$ cat config.mk
export PLATFORM = ihp-sg13g2
export DESIGN_NAME = alu_dispatch_ctrl
export DESIGN_NICKNAME = d
export VERILOG_FILES = /design/src/rtl/alu_dispatch_ctrl.sv
export SDC_FILE = /design/constraint.sdc
export NUM_CORES = 1
export LEC_CHECK = 0
export BUFFER_PORTS_ARGS = -buffer_cell sg13g2_buf_2
export CAP_MARGIN = 20
export CORE_AREA = 17 17 80 83
export DETAILED_ROUTE_END_ITERATION = 6
export DIE_AREA = 0 0 97 100
export PLACE_DENSITY_LB_ADDON = 0.2
export SLEW_MARGIN = 20
export SYNTH_ARGS = -nofsm -noshare
export SYNTH_HDL_FRONTEND = slang
export SYNTH_SLANG_ARGS = --single-unit
$ cat constraint.sdc
create_clock -name i_clk -period 1.05 [get_ports i_clk]
set_clock_uncertainty 0.05 [all_clocks]
set_input_delay 0.1575 -clock i_clk [delete_from_list [all_inputs] [get_ports i_clk]]
set_output_delay 0.1575 -clock i_clk [all_outputs]
set_load 0.01 [all_outputs]
$ cat src/rtl/alu_dispatch_ctrl.sv
`default_nettype none
// ============================================================================
// Module   : alu_dispatch_ctrl
// Purpose  : Single-outstanding ALU dispatcher. Accepts one request in IDLE,
//            enables the selected unit class for one ISSUE cycle, and waits
//            for that unit's done pulse. It then presents a one-cycle
//            completion and returns to IDLE.
//
// Ports    : i_clk        - clock, all state on the rising edge
//            i_rst_n      - synchronous active-low reset (RST)
//            i_in_valid   - request present on i_alu_fun
//            i_alu_fun    - [FUN_W-1 -: SEL_W] unit class, LSBs sub-op
//            o_in_ready   - dispatcher idle, can accept a request
//            o_unit_en    - one-hot unit enable, high only during ISSUE
//            o_op_sel     - sub-op of the last accepted request
//            i_unit_done  - per-unit completion pulse
//            o_out_valid  - one-cycle completion pulse
//            o_out_unit   - class of the last accepted request
//            o_err        - one-cycle watchdog expiry pulse
//
// Config   : define ALU_DISPATCH_TIMEOUT_EN to enable the WAIT watchdog.
//            When it is undefined, WAIT persists until done and o_err is
//            tied low.
//
// Revision : 1.0 - initial release
// ============================================================================
module alu_dispatch_ctrl #(
  parameter int FUN_W       = 4,
  parameter int SEL_W       = 2,
  parameter int TIMEOUT_CYC = 15
) (
  input  logic                      i_clk,
  input  logic                      i_rst_n,
  input  logic                      i_in_valid,
  input  logic [FUN_W-1:0]          i_alu_fun,
  output logic                      o_in_ready,
  output logic [(2**SEL_W)-1:0]     o_unit_en,
  output logic [FUN_W-SEL_W-1:0]    o_op_sel,
  input  logic [(2**SEL_W)-1:0]     i_unit_done,
  output logic                      o_out_valid,
  output logic [SEL_W-1:0]          o_out_unit,
  output logic                      o_err
);

  localparam int N_UNITS = 2**SEL_W;
  localparam int OP_W    = FUN_W - SEL_W;

  // Elaboration-time sanity checks on the parameter set.
  generate
    if (FUN_W < SEL_W + 1) begin : g_bad_fun_w
      $error("alu_dispatch_ctrl: FUN_W must be at least SEL_W+1");
    end
    if (TIMEOUT_CYC < 1) begin : g_bad_timeout
      $error("alu_dispatch_ctrl: TIMEOUT_CYC must be at least 1");
    end
  endgenerate

  typedef enum logic [1:0] {
    S_IDLE  = 2'd0,
    S_ISSUE = 2'd1,
    S_WAIT  = 2'd2,
    S_DONE  = 2'd3
  } state_t;

  state_t               r_state;
  logic [SEL_W-1:0]     r_class;
  logic [OP_W-1:0]      r_op_sel;
  logic [N_UNITS-1:0]   r_unit_en;
  logic                 r_out_valid;

  logic [SEL_W-1:0]     w_req_class;
  logic [OP_W-1:0]      w_req_op;
  logic [N_UNITS-1:0]   w_req_onehot;
  logic                 w_done_hit;

  assign w_req_class  = i_alu_fun[FUN_W-1 -: SEL_W];
  assign w_req_op     = i_alu_fun[OP_W-1:0];
  assign w_req_onehot = {{(N_UNITS-1){1'b0}}, 1'b1} << w_req_class;
  // Only the captured class's done bit matters; other units are ignored.
  assign w_done_hit   = i_unit_done[r_class];

`ifdef ALU_DISPATCH_TIMEOUT_EN
  localparam int                CNT_W      = $clog2(TIMEOUT_CYC + 1);
  // The compare is made against the pre-increment value. The edge that ends
  // the TIMEOUT_CYC-th WAIT cycle is therefore the expiry edge.
  localparam logic [CNT_W-1:0]  c_CNT_LAST = CNT_W'(TIMEOUT_CYC - 1);

  logic [CNT_W-1:0]     r_cnt;
  logic                 r_err;
`endif

  always_ff @(posedge i_clk) begin
    if (!i_rst_n) begin
      r_state     <= S_IDLE;
      r_class     <= '0;
      r_op_sel    <= '0;
      r_unit_en   <= '0;
      r_out_valid <= 1'b0;
`ifdef ALU_DISPATCH_TIMEOUT_EN
      r_cnt       <= '0;
      r_err       <= 1'b0;
`endif
    end else begin
      // Completion and error are single-cycle pulses by default.
      r_out_valid <= 1'b0;
`ifdef ALU_DISPATCH_TIMEOUT_EN
      r_err       <= 1'b0;
`endif
      case (r_state)
        S_IDLE: begin
          if (i_in_valid) begin
            r_class   <= w_req_class;
            r_op_sel  <= w_req_op;
            // The enable is registered on the accept edge so it is high
            // for exactly the ISSUE cycle.
            r_unit_en <= w_req_onehot;
            r_state   <= S_ISSUE;
          end
        end

        S_ISSUE: begin
          r_unit_en <= '0;
          r_state   <= S_WAIT;
`ifdef ALU_DISPATCH_TIMEOUT_EN
          r_cnt     <= '0;
`endif
        end

        S_WAIT: begin
`ifdef ALU_DISPATCH_TIMEOUT_EN
          r_cnt <= r_cnt + CNT_W'(1);
`endif
          // Done takes priority over expiry when both fall on the same edge.
          if (w_done_hit) begin
            r_state     <= S_DONE;
            r_out_valid <= 1'b1;
          end
`ifdef ALU_DISPATCH_TIMEOUT_EN
          else if (r_cnt == c_CNT_LAST) begin
            r_state <= S_IDLE;
            r_err   <= 1'b1;
          end
`endif
        end

        S_DONE: begin
          r_state <= S_IDLE;
        end

        default: begin
          r_state <= S_IDLE;
        end
      endcase
    end
  end

  assign o_in_ready  = (r_state == S_IDLE);
  assign o_unit_en   = r_unit_en;
  assign o_op_sel    = r_op_sel;
  assign o_out_valid = r_out_valid;
  assign o_out_unit  = r_class;

`ifdef ALU_DISPATCH_TIMEOUT_EN
  assign o_err = r_err;
`else
  assign o_err = 1'b0;
`endif

endmodule
`default_nettype wire
==> Yosys cells after proc, flatten, opt, wreduce, memory -nomap -nowiden <==
Index checks and enable logic that the tools add are counted.
{ "totals": {"ram_bits": 0, "inputBits": 11, "romBits": 0, "mem_count": 0, "ff_bits": 11, "latchBits": 0, "output_inout_bits": 11} }
{ "op_classes": {"n_mux": 8, "eq_ne": 5, "shift": 1, "n_div": 0, "n_bitwise": 0, "reduce_logical": 6, "n_addsub": 0, "n_mul": 0, "order_cmp": 1} }
{ "ops": {"columns": ["op", "n"], "rows": [
  ["2-bit case mux with 4 select lines", 1],
  ["4-bit case mux with 2 select lines", 1],
  ["2-bit AND reduction", 4],
  ["2-bit equality test (second input constant)", 2],
  ["2-bit two-way mux", 2],
  ["4-bit two-way mux", 1],
  ["2-bit inequality test (second input constant)", 2],
  ["1-bit by 2-bit << shifter with 4-bit output (first input constant)", 1],
  ["2-bit by 3-bit less-than comparator with 1-bit output (second input constant)", 1],
  ["1-bit binary-select mux with 2-bit select", 1],
  ["2-bit by 1-bit equality test with 1-bit output (second input constant)", 1],
  ["2-bit logical NOT", 1],
  ["1-bit two-way mux", 2],
  ["2-bit nonzero test", 1]
]} }

==> Longest topological paths before layout <==
Gate-level depths: netlist (run 1).
{ "logic_depth": {"word_depth": 4, "mapped_depth": 5, "mapped_depth_nobuf": 4} }

==> Least setup slack after synthesis (run 1) <==
Ideal clock, no wire load.
{ "synth_timing": {"path_kind": "flip-flop to flip-flop", "startpoint": "reg r_state[1]", "endpoint": "reg r_unit_en[0], in the netlist o_unit_en[0]", "setup_ps": 125, "t_required_ps": 875, "slack_ps": 250, "stages_incl_launch_ff": 6, "n_path_buf": 1, "t_arrival_ps": 624, "path_cell_list": "dfrbpq_1 -> or2_1 -> buf_4 -> inv_8 -> nand4_1 -> a21oi_1"} }
{ "synth_between": {"elab_chain_len": 3} }
{ "synth_lines": {"columns": ["item", "line", "rtl"], "rows": [
  ["from (decl)", "65", "state_t r_state;"],
  ["from (signal assigned)", "94", "r_state <= S_IDLE;"],
  ["from (signal assigned)", "117", "r_state <= S_ISSUE;"],
  ["from (signal assigned)", "123", "r_state <= S_WAIT;"],
  ["2-bit logical NOT (*)", null, null],
  ["named net o_in_ready", "36", "output logic o_in_ready,"],
  ["2-bit inequality test (no line) / 2-bit nonzero test (equally long branches)", null, null],
  ["2-bit AND reduction (no line)", null, null],
  ["to (signal assigned)", "116", "r_unit_en <= w_req_onehot;"],
  ["to (decl)", "68", "logic [N_UNITS-1:0] r_unit_en;"]
]} }
The timed path passes the listed nets; every way through them passes the cells marked *.
A chain may end at the register's enable or synchronous reset.

==> Final worst setup path (run 1) <==
{ "layout_timing": {"startpoint": "reg r_state[0]", "endpoint": "out o_in_ready"} }
{ "layout_between": {"elab_chain_len": 1} }
{ "layout_lines": {"columns": ["item", "line", "rtl"], "rows": [
  ["2-bit logical NOT", "157", "assign o_in_ready = (r_state == S_IDLE);"],
  ["to (decl)", "36", null]
]} }
Every way passes these cells.

==> results of run 1 <==
-- where the power goes --
part / internal, uW / switching [uW] / total (uW)
combinational: 61.1 / 83.0 / 144
sequential: 603 / 12.0 / 615
clock: 60.2 / 92.0 / 152
total: 725 / 187 / 912
-- layer usage --
layer   vias up  track usage
Metal2      179       0.0788
Metal3        2       0.0505
Metal4        0            0
Metal1      255            -
Metal5        -            0
-- worst max-delay path: stages, from the launching register on --
cell and delay, ns:
dfrbpq_1 0.23, or2_1 0.20, inv_8 0.05, buf_2 0.09
-- cell families after synthesis --
| logic type | after synthesis | synth area share |
|---|---|---|
| AND/OR/NAND/NOR | 14 | 0.141 |
| AO/OA/AOI/OAI | 16 | 0.151 |
| buffers and inverters | 9 | 0.0791 |
| flip-flops | 11 | 0.559 |
| multiplexers | 1 | 0.0395 |
| XOR/XNOR | 1 | 0.0151 |
| other | 2 | 0.0151 |
-- registers in the layout (all words and copies together), names as in the netlist --
name         flops
o_out_valid      1
o_op_sel         2
o_out_unit       2
r_state          2
o_unit_en        4
-- placed cells by master (no fill, tap or decap) --
cell type | synthesis | final
buf_1 | 1 | 4
mux4_1 | 1 | 1
nor2_1 | 2 | 2
dfrbpq_1 | 11 | 11
and4_1 | 1 | 1
xnor2_1 | 1 | 1
nand4_1 | 4 | 4
or2_1 | 1 | 1
nand3_1 | 5 | 5
inv_1 | 5 | 6
inv_8 | 1 | 1
o21ai_1 | 8 | 8
tielo | 1 | 1
buf_2 | 1 | 23
a21oi_1 | 8 | 8
nand2b_1 | 1 | 1
tiehi | 1 | 11
-- final timing paths --
check                                    end                       from  slack [ns]  cells past startpoint
setup / recovery                  o_in_ready    r_state[0]$_SDFFE_PN0P_        0.10                      3
hold / removal      o_op_sel[0]$_SDFFE_PN0P_               i_alu_fun[0]        0.10                      3
setup reg to reg  o_out_unit[1]$_SDFFE_PN0P_    r_state[0]$_SDFFE_PN0P_        0.12                      5
hold reg to reg    o_unit_en[2]$_SDFFE_PN0P_  o_unit_en[2]$_SDFFE_PN0P_        0.26                      2
-- through the flow --
step | util | worst slack [ns] | instances
6_report | 0.331 | 0.101 | 89
5_1_grt | 0.331 | 0.0115 | 89
4_1_cts | 0.331 | 0.0839 | 89
3_5_place_dp | 0.322 | 0.136 | 85
3_3_place_gp | 0.322 | 0.144 | 85
2_1_floorplan | - | 0.250 | 64
-- final cells by class --
type	instances	area, um^2	area share
clock buffer	3	27.2	0.0218
clock inverter	1	5.44	0.00436
inverter	6	45.4	0.0363
multi-input combinational	32	334	0.267
sequential	11	539	0.432
tie	12	87.1	0.0698
timing repair buffer	24	210	0.169
==> impl_metrics.csv, run 1 <==
group,metric,value,unit
floorplanning,die_h,100,um
yosys,synth_top_area_frac,0.559,
timing,rsz0062_at_grt,"no",
yosys,synth_top_area_cell,"dfrbpq_1",
placed_design,io_buffer_count,20,
global_routing,grt_pass1_wl,3030,um
yosys,synth_cells,54,
worst_setup_path,crit_fanout,6,
cells_and_area,num_antenna_cells,0,
route,routed.top_layer,"Metal4",
floorplanning,die_x,97,um
clocking,cts_tree,"done",
pwr,p_per_area,730,nW/um^2
clocking,clk_pin_slew,0.07,ns
worst_setup_path,worstPathArrival,0.74,ns
clocking,cts_hold_buf,0,
yosys,yosysWarnings,1,
global_routing,grt_max_degree,9,
pwr,ir_drop,3.63,mV
clocking,htree_levels,1,
route,post_drt_wl_per_cell,21.7,um
timing,min_period_over_period,0.903,
run,max_cap_viol_count,0,
route,ant_nets,0,
timing,worst_pin_slew,0.201,ns
pwr,total_leakage_power,0.161,uW
timing,slew_headroom,0.920,
floorplanning,io_pins,22,
route,wl_metal4,7,um
route,drc_errors,0,
clocking,cts_num_sinks,11,
global_routing,grt_antenna_before_repair,0,
clocking,cts_buffer_depth,2,
route,routed-wl-metal3,883,um
floorplanning,rows,16,
placed_design,place_area,1220,um^2
route,dr.pass1.iters,2,
clocking,cts_buffers,3,
timing,final-setup-viol-count,0,
worst_setup_path,worstSetupPathType,"reg2out",
timing,maxSlewViolCount,0,
floorplanning,core_area,3770,um^2
worst_setup_path,endpoint_kind,"output port",
yosys,synthFlopType,"dfrbpq_1",
global_routing,grt_pass1_vias,481,
placed_design,place_congestion,0.489,
cells_and_area,fin_area,1250,um^2
status,status,"finished clean",
route,via_per_inst,4.90,
timing,holdWs,0.104,ns
yosys,avgSynthCellArea,17.8,um^2
route,dr.first_iter.drc_count,38,
global_routing,grtUsageTotal,0.0313,
timing,hold_violations,0,
clocking,clock_latency,0.17,ns
worst_hold_path,hold_path_class,"in2reg",
worst_setup_path,cp-start-kind,"flip-flop",
route,wirelength,1930,um
floorplanning,tapCellCount,0,
cells_and_area,drive_gt1_frac,0.270,
worst_setup_path,required,0.84,ns
clocking,cts_setup_buffers,0,
yosys,ys_seq_area_frac,0.559,
yosys,synth_cell_types,18,
pwr,p_total,912,uW
cells_and_area,layout.nets,101,
route,metal2Wirelength,1040,um
floorplanning,start_util,0.255,
route,vias,436,
clocking,cts-root-buf,"buf_2",
yosys,synth-seq-cells,11,
timing,finalSetupTns,0,ns
yosys,syn_area,963,um^2
placed_design,dpl.hpwl,1590,um
floorplanning,die_area,9700,um^2
timing,fmax,1050,MHz
cells_and_area,nFillCells,262,
global_routing,overflow,0,
yosys,yosysMostFrequentCell,"dfrbpq_1",
cells_and_area,area_delta_synth_final,29.6,%
timing,period_minus_slack,0.949,ns
yosys,synth_top_cells_by_area,"dfrbpq_1 (56%), a21oi_1 (7.5%), o21ai_1 (7.5%), nand3_1 (4.7%), nand4_1 (4.5%)",
timing,drv_fanout,0,
clocking,ctsResizeCount,0,
yosys,synth_commonest_cells,"dfrbpq_1 (11), a21oi_1 (8), o21ai_1 (8)",
Note: power is estimated with default switching activity, not from simulation.
==> run 2, diff against run 1 <==
--- a/config.mk
+++ b/config.mk
@@ -7,9 +7,9 @@
 export LEC_CHECK = 0
 export BUFFER_PORTS_ARGS = -buffer_cell sg13g2_buf_2
 export CAP_MARGIN = 20
-export CORE_AREA = 17 17 80 83
+export CORE_AREA = 17 17 81 84
 export DETAILED_ROUTE_END_ITERATION = 6
-export DIE_AREA = 0 0 97 100
+export DIE_AREA = 0 0 98 101
 export PLACE_DENSITY_LB_ADDON = 0.2
 export SLEW_MARGIN = 20
 export SYNTH_ARGS = -nofsm -noshare
==> constraint.sdc (replaced) <==
create_clock -name i_clk -period 1.05 [get_ports i_clk]
set_clock_uncertainty 0.05 [all_clocks]
set_input_delay 0.0525 -clock i_clk [delete_from_list [all_inputs] [get_ports i_clk]]
set_output_delay 0.0525 -clock i_clk [all_outputs]
set_load 0.01 [all_outputs]
==> run 2 against run 1 <==
Compared with the run above: power up 0.58%; core utilization down 1.6 points; clock-buffer cell count unchanged; routed wire length up 3.2%; flip-flop and latch count unchanged; critical path type unchanged; highest routed layer is now Metal5.
==> impl_metrics.csv, run 2 (same netlist as run 1, synthesis figures left out) <==
group,metric,value,unit
worst_setup_path,crit_path_top_delay_cell,"dfrbpq_1",
floorplanning,rows,17,
route,ant_nets,0,
floorplanning,die_x,98,um
floorplanning,tapCellCount,0,
global_routing,grt_pass1_vias,472,
clocking,clk_pin_slew,0.07,ns
global_routing,grtUsageTotal,0.0295,
clocking,cts_tree,"done",
clocking,clock_latency,0.17,ns
pwr,switchingPower,188,uW
cells_and_area,final_cell_mix,"buf_2 (23), dfrbpq_1 (11), tiehi (11)",
cells_and_area,num_antenna_cells,0,
placed_design,dpl.hpwl,1610,um
pwr,power_frac_seq,0.673,
clocking,cts-root-buf,"buf_2",
worst_setup_path,cp-start-kind,"flip-flop",
floorplanning,die_area,9900,um^2
cells_and_area,layout_commonest_cell,"buf_2",
timing,holdWs,0.0251,ns
cells_and_area,multi_input_area,334,um^2
pwr,p_total,917,uW
route,wirelength,1990,um
cells_and_area,largest_reg_flops,4,
timing,fmax,1040,MHz
pwr,p_clk_frac,0.165,
timing,worst_pin_slew,0.201,ns
cells_and_area,fin_area,1280,um^2
worst_setup_path,worstSetupPathType,"reg2out",
route,post_drt_wl_per_cell,21.9,um
route,drc_errors,0,
timing,finalSetupTns,0,ns
pwr,internal_power,729,uW
cells_and_area,seqCellArea,539,um^2
global_routing,grt_max_degree,8,
timing,maxSlewViolCount,0,
pwr,combPwrFrac,0.162,
timing,period_minus_slack,0.961,ns
worst_setup_path,worstPathCellList,"or2_1, inv_8, buf_1, buf_2",
clocking,cts_buffer_depth,2,
worst_setup_path,worstPathArrival,0.86,ns
floorplanning,io_pins,22,
floorplanning,start_util,0.237,
timing,drv_fanout,0,
timing,rsz0062_at_grt,"no",
route,dr.first_iter.drc_count,44,
timing,hold_violations,0,
placed_design,io_buffer_count,20,
pwr,total_leakage_power,0.177,uW
cells_and_area,utilization,0.315,
clocking,htree_levels,1,
timing,final-setup-viol-count,0,
placed_design,place_congestion,0.451,
worst_setup_path,crit_fanout,7,
pwr,swShare,0.205,
worst_setup_path,required,0.95,ns
worst_hold_path,hold_path_class,"in2reg",
pwr,p_per_area,716,nW/um^2
placed_design,place_area,1220,um^2
clocking,cts_buffers,3,
cells_and_area,layout.nets,103,
run,max_cap_viol_count,0,
timing,min_period_over_period,0.915,
floorplanning,core_area,4070,um^2
global_routing,grt_pass1_wl,3060,um
global_routing,grt_antenna_before_repair,0,
route,vias,485,
floorplanning,die_h,101,um
status,status,"finished clean",
cells_and_area,nFillCells,282,
worst_setup_path,slowest_delay,0.22,ns
cells_and_area,area_delta_synth_final,33.0,%
route,dr.pass1.iters,4,
worst_setup_path,endpoint_kind,"output port",
pwr,ir_drop,2.84,mV
timing,slew_headroom,0.920,
route,via_per_inst,5.33,
global_routing,overflow,0,
cells_and_area,drive_gt1_frac,0.264,
clocking,cts_num_sinks,11,
[run 2: repair_timing]
item	in CTS	in global routing
hold endpoints to repair	0	2
resized for setup	0	0
hold buffers	0	2
setup buffers	0	0
[run 2: critical path, delay by kind of cell (launching register included)]
family	cells	cell delay, ns
DFF	1	0.22
and+or+nand+nor	1	0.22
buffers and inverters	3	0.25
[run 2: final timing paths]
kind | to | slack [ns] | start | cells past startpoint
worst max-delay path | o_in_ready | 0.09 | r_state[0]$_SDFFE_PN0P_ | 4
worst min-delay path | o_out_unit[0]$_SDFFE_PN0P_ | 0.03 | i_alu_fun[2] | 3
worst max register to register | o_op_sel[0]$_SDFFE_PN0P_ | 0.11 | r_state[0]$_SDFFE_PN0P_ | 5
worst min register to register | o_unit_en[2]$_SDFFE_PN0P_ | 0.27 | o_unit_en[2]$_SDFFE_PN0P_ | 2
[run 2: power groups by stage]
stage	sequential, uW	clock [uW]	combinational, uW
after floorplan	634	0	85.7
after global placement	628	0	144
after detailed placement	629	0	144
after CTS	617	159	145
after global routing	618	180	165
final	617	151	149
[run 2: cell type report]
type | count | area share
clock buffers | 3 | 0.0212
multi-input cells | 32 | 0.261
inverters | 6 | 0.0354
tie cells | 12 | 0.0680
repair buffers | 26 | 0.190
flip-flops and latches | 11 | 0.421
clock inverters | 1 | 0.00425
[run 2: through the flow]
stage | cells | worst slack [ns]
after CTS | 89 | 0.0787
after detailed placement | 85 | 0.128
final | 91 | 0.0888
after global placement | 85 | 0.164
after floorplan | 64 | 0.250
after global routing | 91 | 0.00750
[run 2: metal layers]
metal   global-route usage  wire length [um]
Metal5                   0                 9
Metal3              0.0435               773
Metal2              0.0781              1170
Metal4                   0                39
==> run 3, diff against run 2 <==
--- a/config.mk
+++ b/config.mk
@@ -11,6 +11,7 @@
 export DETAILED_ROUTE_END_ITERATION = 6
 export DIE_AREA = 0 0 98 101
 export PLACE_DENSITY_LB_ADDON = 0.2
+export RECOVER_POWER = 50
 export SLEW_MARGIN = 20
 export SYNTH_ARGS = -nofsm -noshare
 export SYNTH_HDL_FRONTEND = slang
==> run 3 against run 2 <==
Compared with the run above: power shrank 0.49%; sequential power is essentially flat; die area is the same; clock power is essentially flat; register-to-register slack is essentially flat; routed wire length is the same; via count shrank 0.21%; non-clock buffer count is the same; sequential share of layout area grew 0.54 points; worst hold slack lost 0.00076 ns.
==> impl_metrics.csv, run 3 (same netlist as run 1, synthesis figures left out) <==
group,metric,value,unit
pwr,switchingPower,188,uW
clocking,cts_buffer_depth,2,
placed_design,place_congestion,0.451,
floorplanning,core_area,4070,um^2
route,via_per_inst,5.32,
global_routing,grt_pass1_wl,3060,um
clocking,cts_setup_buffers,0,
floorplanning,die_h,101,um
placed_design,place_area,1220,um^2
timing,final-setup-viol-count,0,
worst_setup_path,worstSetupPathType,"reg2out",
global_routing,grt_antenna_before_repair,0,
worst_setup_path,worstPathArrival,0.86,ns
pwr,p_per_area,722,nW/um^2
route,drc_errors,0,
pwr,p_clk_frac,0.165,
timing,min_period_over_period,0.918,
cells_and_area,area_delta_synth_final,31.3,%
cells_and_area,layout_commonest_cell,"buf_2",
clocking,cts_tree,"done",
timing,holdWs,0.0244,ns
placed_design,io_buffer_count,20,
route,dr.first_iter.drc_count,34,
pwr,combPwrFrac,0.159,
clocking,clk_pin_slew,0.07,ns
clocking,cts_buffers,3,
status,status,"finished clean",
cells_and_area,nFillCells,286,
cells_and_area,final_cell_mix,"buf_2 (14), buf_1 (13), dfrbpq_1 (11), tiehi (11)",
pwr,internal_power,725,uW
cells_and_area,largest_reg_flops,4,
timing,fmax,1040,MHz
cells_and_area,layout.nets,103,
global_routing,grt_max_degree,8,
cells_and_area,multi_input_area,334,um^2
timing,slew_headroom,0.920,
timing,maxSlewViolCount,0,
route,dr.pass1.iters,4,
pwr,ir_drop,2.84,mV
route,vias,484,
global_routing,grtUsageTotal,0.0295,
worst_setup_path,required,0.95,ns
cells_and_area,fin_area,1260,um^2
global_routing,grt_pass1_vias,472,
clocking,cts_num_sinks,11,
timing,drv_fanout,0,
cells_and_area,drive_gt1_frac,0.165,
placed_design,dpl.hpwl,1610,um
pwr,swShare,0.206,
floorplanning,start_util,0.237,
clocking,htree_levels,1,
worst_setup_path,cp-start-kind,"flip-flop",
route,wirelength,1990,um
timing,hold_violations,0,
clocking,clock_latency,0.17,ns
worst_hold_path,hold_path_class,"in2reg",
floorplanning,io_pins,22,
run,max_cap_viol_count,0,
route,ant_nets,0,
floorplanning,die_area,9900,um^2
worst_setup_path,crit_fanout,7,
worst_setup_path,endpoint_kind,"output port",
clocking,cts-root-buf,"buf_2",
global_routing,overflow,0,
timing,finalSetupTns,0,ns
route,post_drt_wl_per_cell,21.9,um
cells_and_area,seqCellArea,539,um^2
floorplanning,die_x,98,um
floorplanning,rows,17,
timing,rsz0062_at_grt,"no",
timing,worst_pin_slew,0.201,ns
timing,period_minus_slack,0.963,ns
pwr,power_frac_seq,0.676,
cells_and_area,num_antenna_cells,0,
pwr,total_leakage_power,0.177,uW
floorplanning,tapCellCount,0,
run 3: cell types whose count changed in the layout (fill, tap and decap cells not counted):
cell	delta
buf_1	+9
buf_2	-9
run 3: layout make-up:
type                       count  area share
tie                           12      0.0689
inverter                       6      0.0359
clock inverter                 1     0.00430
clock buffer                   3      0.0215
timing repair buffer          26       0.179
multi-input combinational     32       0.264
sequential                    11       0.426
run 3: path summary, 6_finish.rpt:
check / start / endpoint / slack [ns] / cells after the start
max: r_state[0]$_SDFFE_PN0P_ / o_in_ready / 0.09 / 4
min: i_alu_fun[2] / o_out_unit[0]$_SDFFE_PN0P_ / 0.02 / 3
max reg2reg: r_state[0]$_SDFFE_PN0P_ / o_op_sel[0]$_SDFFE_PN0P_ / 0.10 / 5
min reg2reg: o_unit_en[2]$_SDFFE_PN0P_ / o_unit_en[2]$_SDFFE_PN0P_ / 0.26 / 2
run 3: power by group through the flow:
stage / Clock, uW / Sequential (uW) / Combinational [uW]
3_3_place_gp: 0 / 628 / 144
3_5_place_dp: 0 / 629 / 144
2_1_floorplan: 0 / 634 / 85.7
6_report: 151 / 616 / 145
5_1_grt: 180 / 617 / 161
4_1_cts: 159 / 617 / 145
run 3: metal layers:
| metal | global-route usage | wire length, um |
|---|---|---|
| Metal3 | 0.0435 | 799 |
| Metal5 | 0 | 0 |
| Metal4 | 0 | 25 |
| Metal2 | 0.0781 | 1170 |
run 3: metrics by stage:
step,worst slack [ns],util,power [uW],std cells
floorplan,0.250,-,720,64
CTS,0.0787,0.307,921,89
finish,0.0866,0.311,913,91
detailed placement,0.128,0.299,773,85
global placement,0.164,0.299,772,85
global route,0.00750,0.311,957,91
run 3: timing repair:
action,4_1_cts,5_1_grt
hold buffers,0,2
resized for setup,0,0
hold endpoints to repair,0,2
run 3: critical path, cell delays in order, from the launching register on:
cell      delay [ns]
dfrbpq_1        0.22
or2_1           0.22
inv_8           0.05
buf_1           0.11
buf_2           0.10
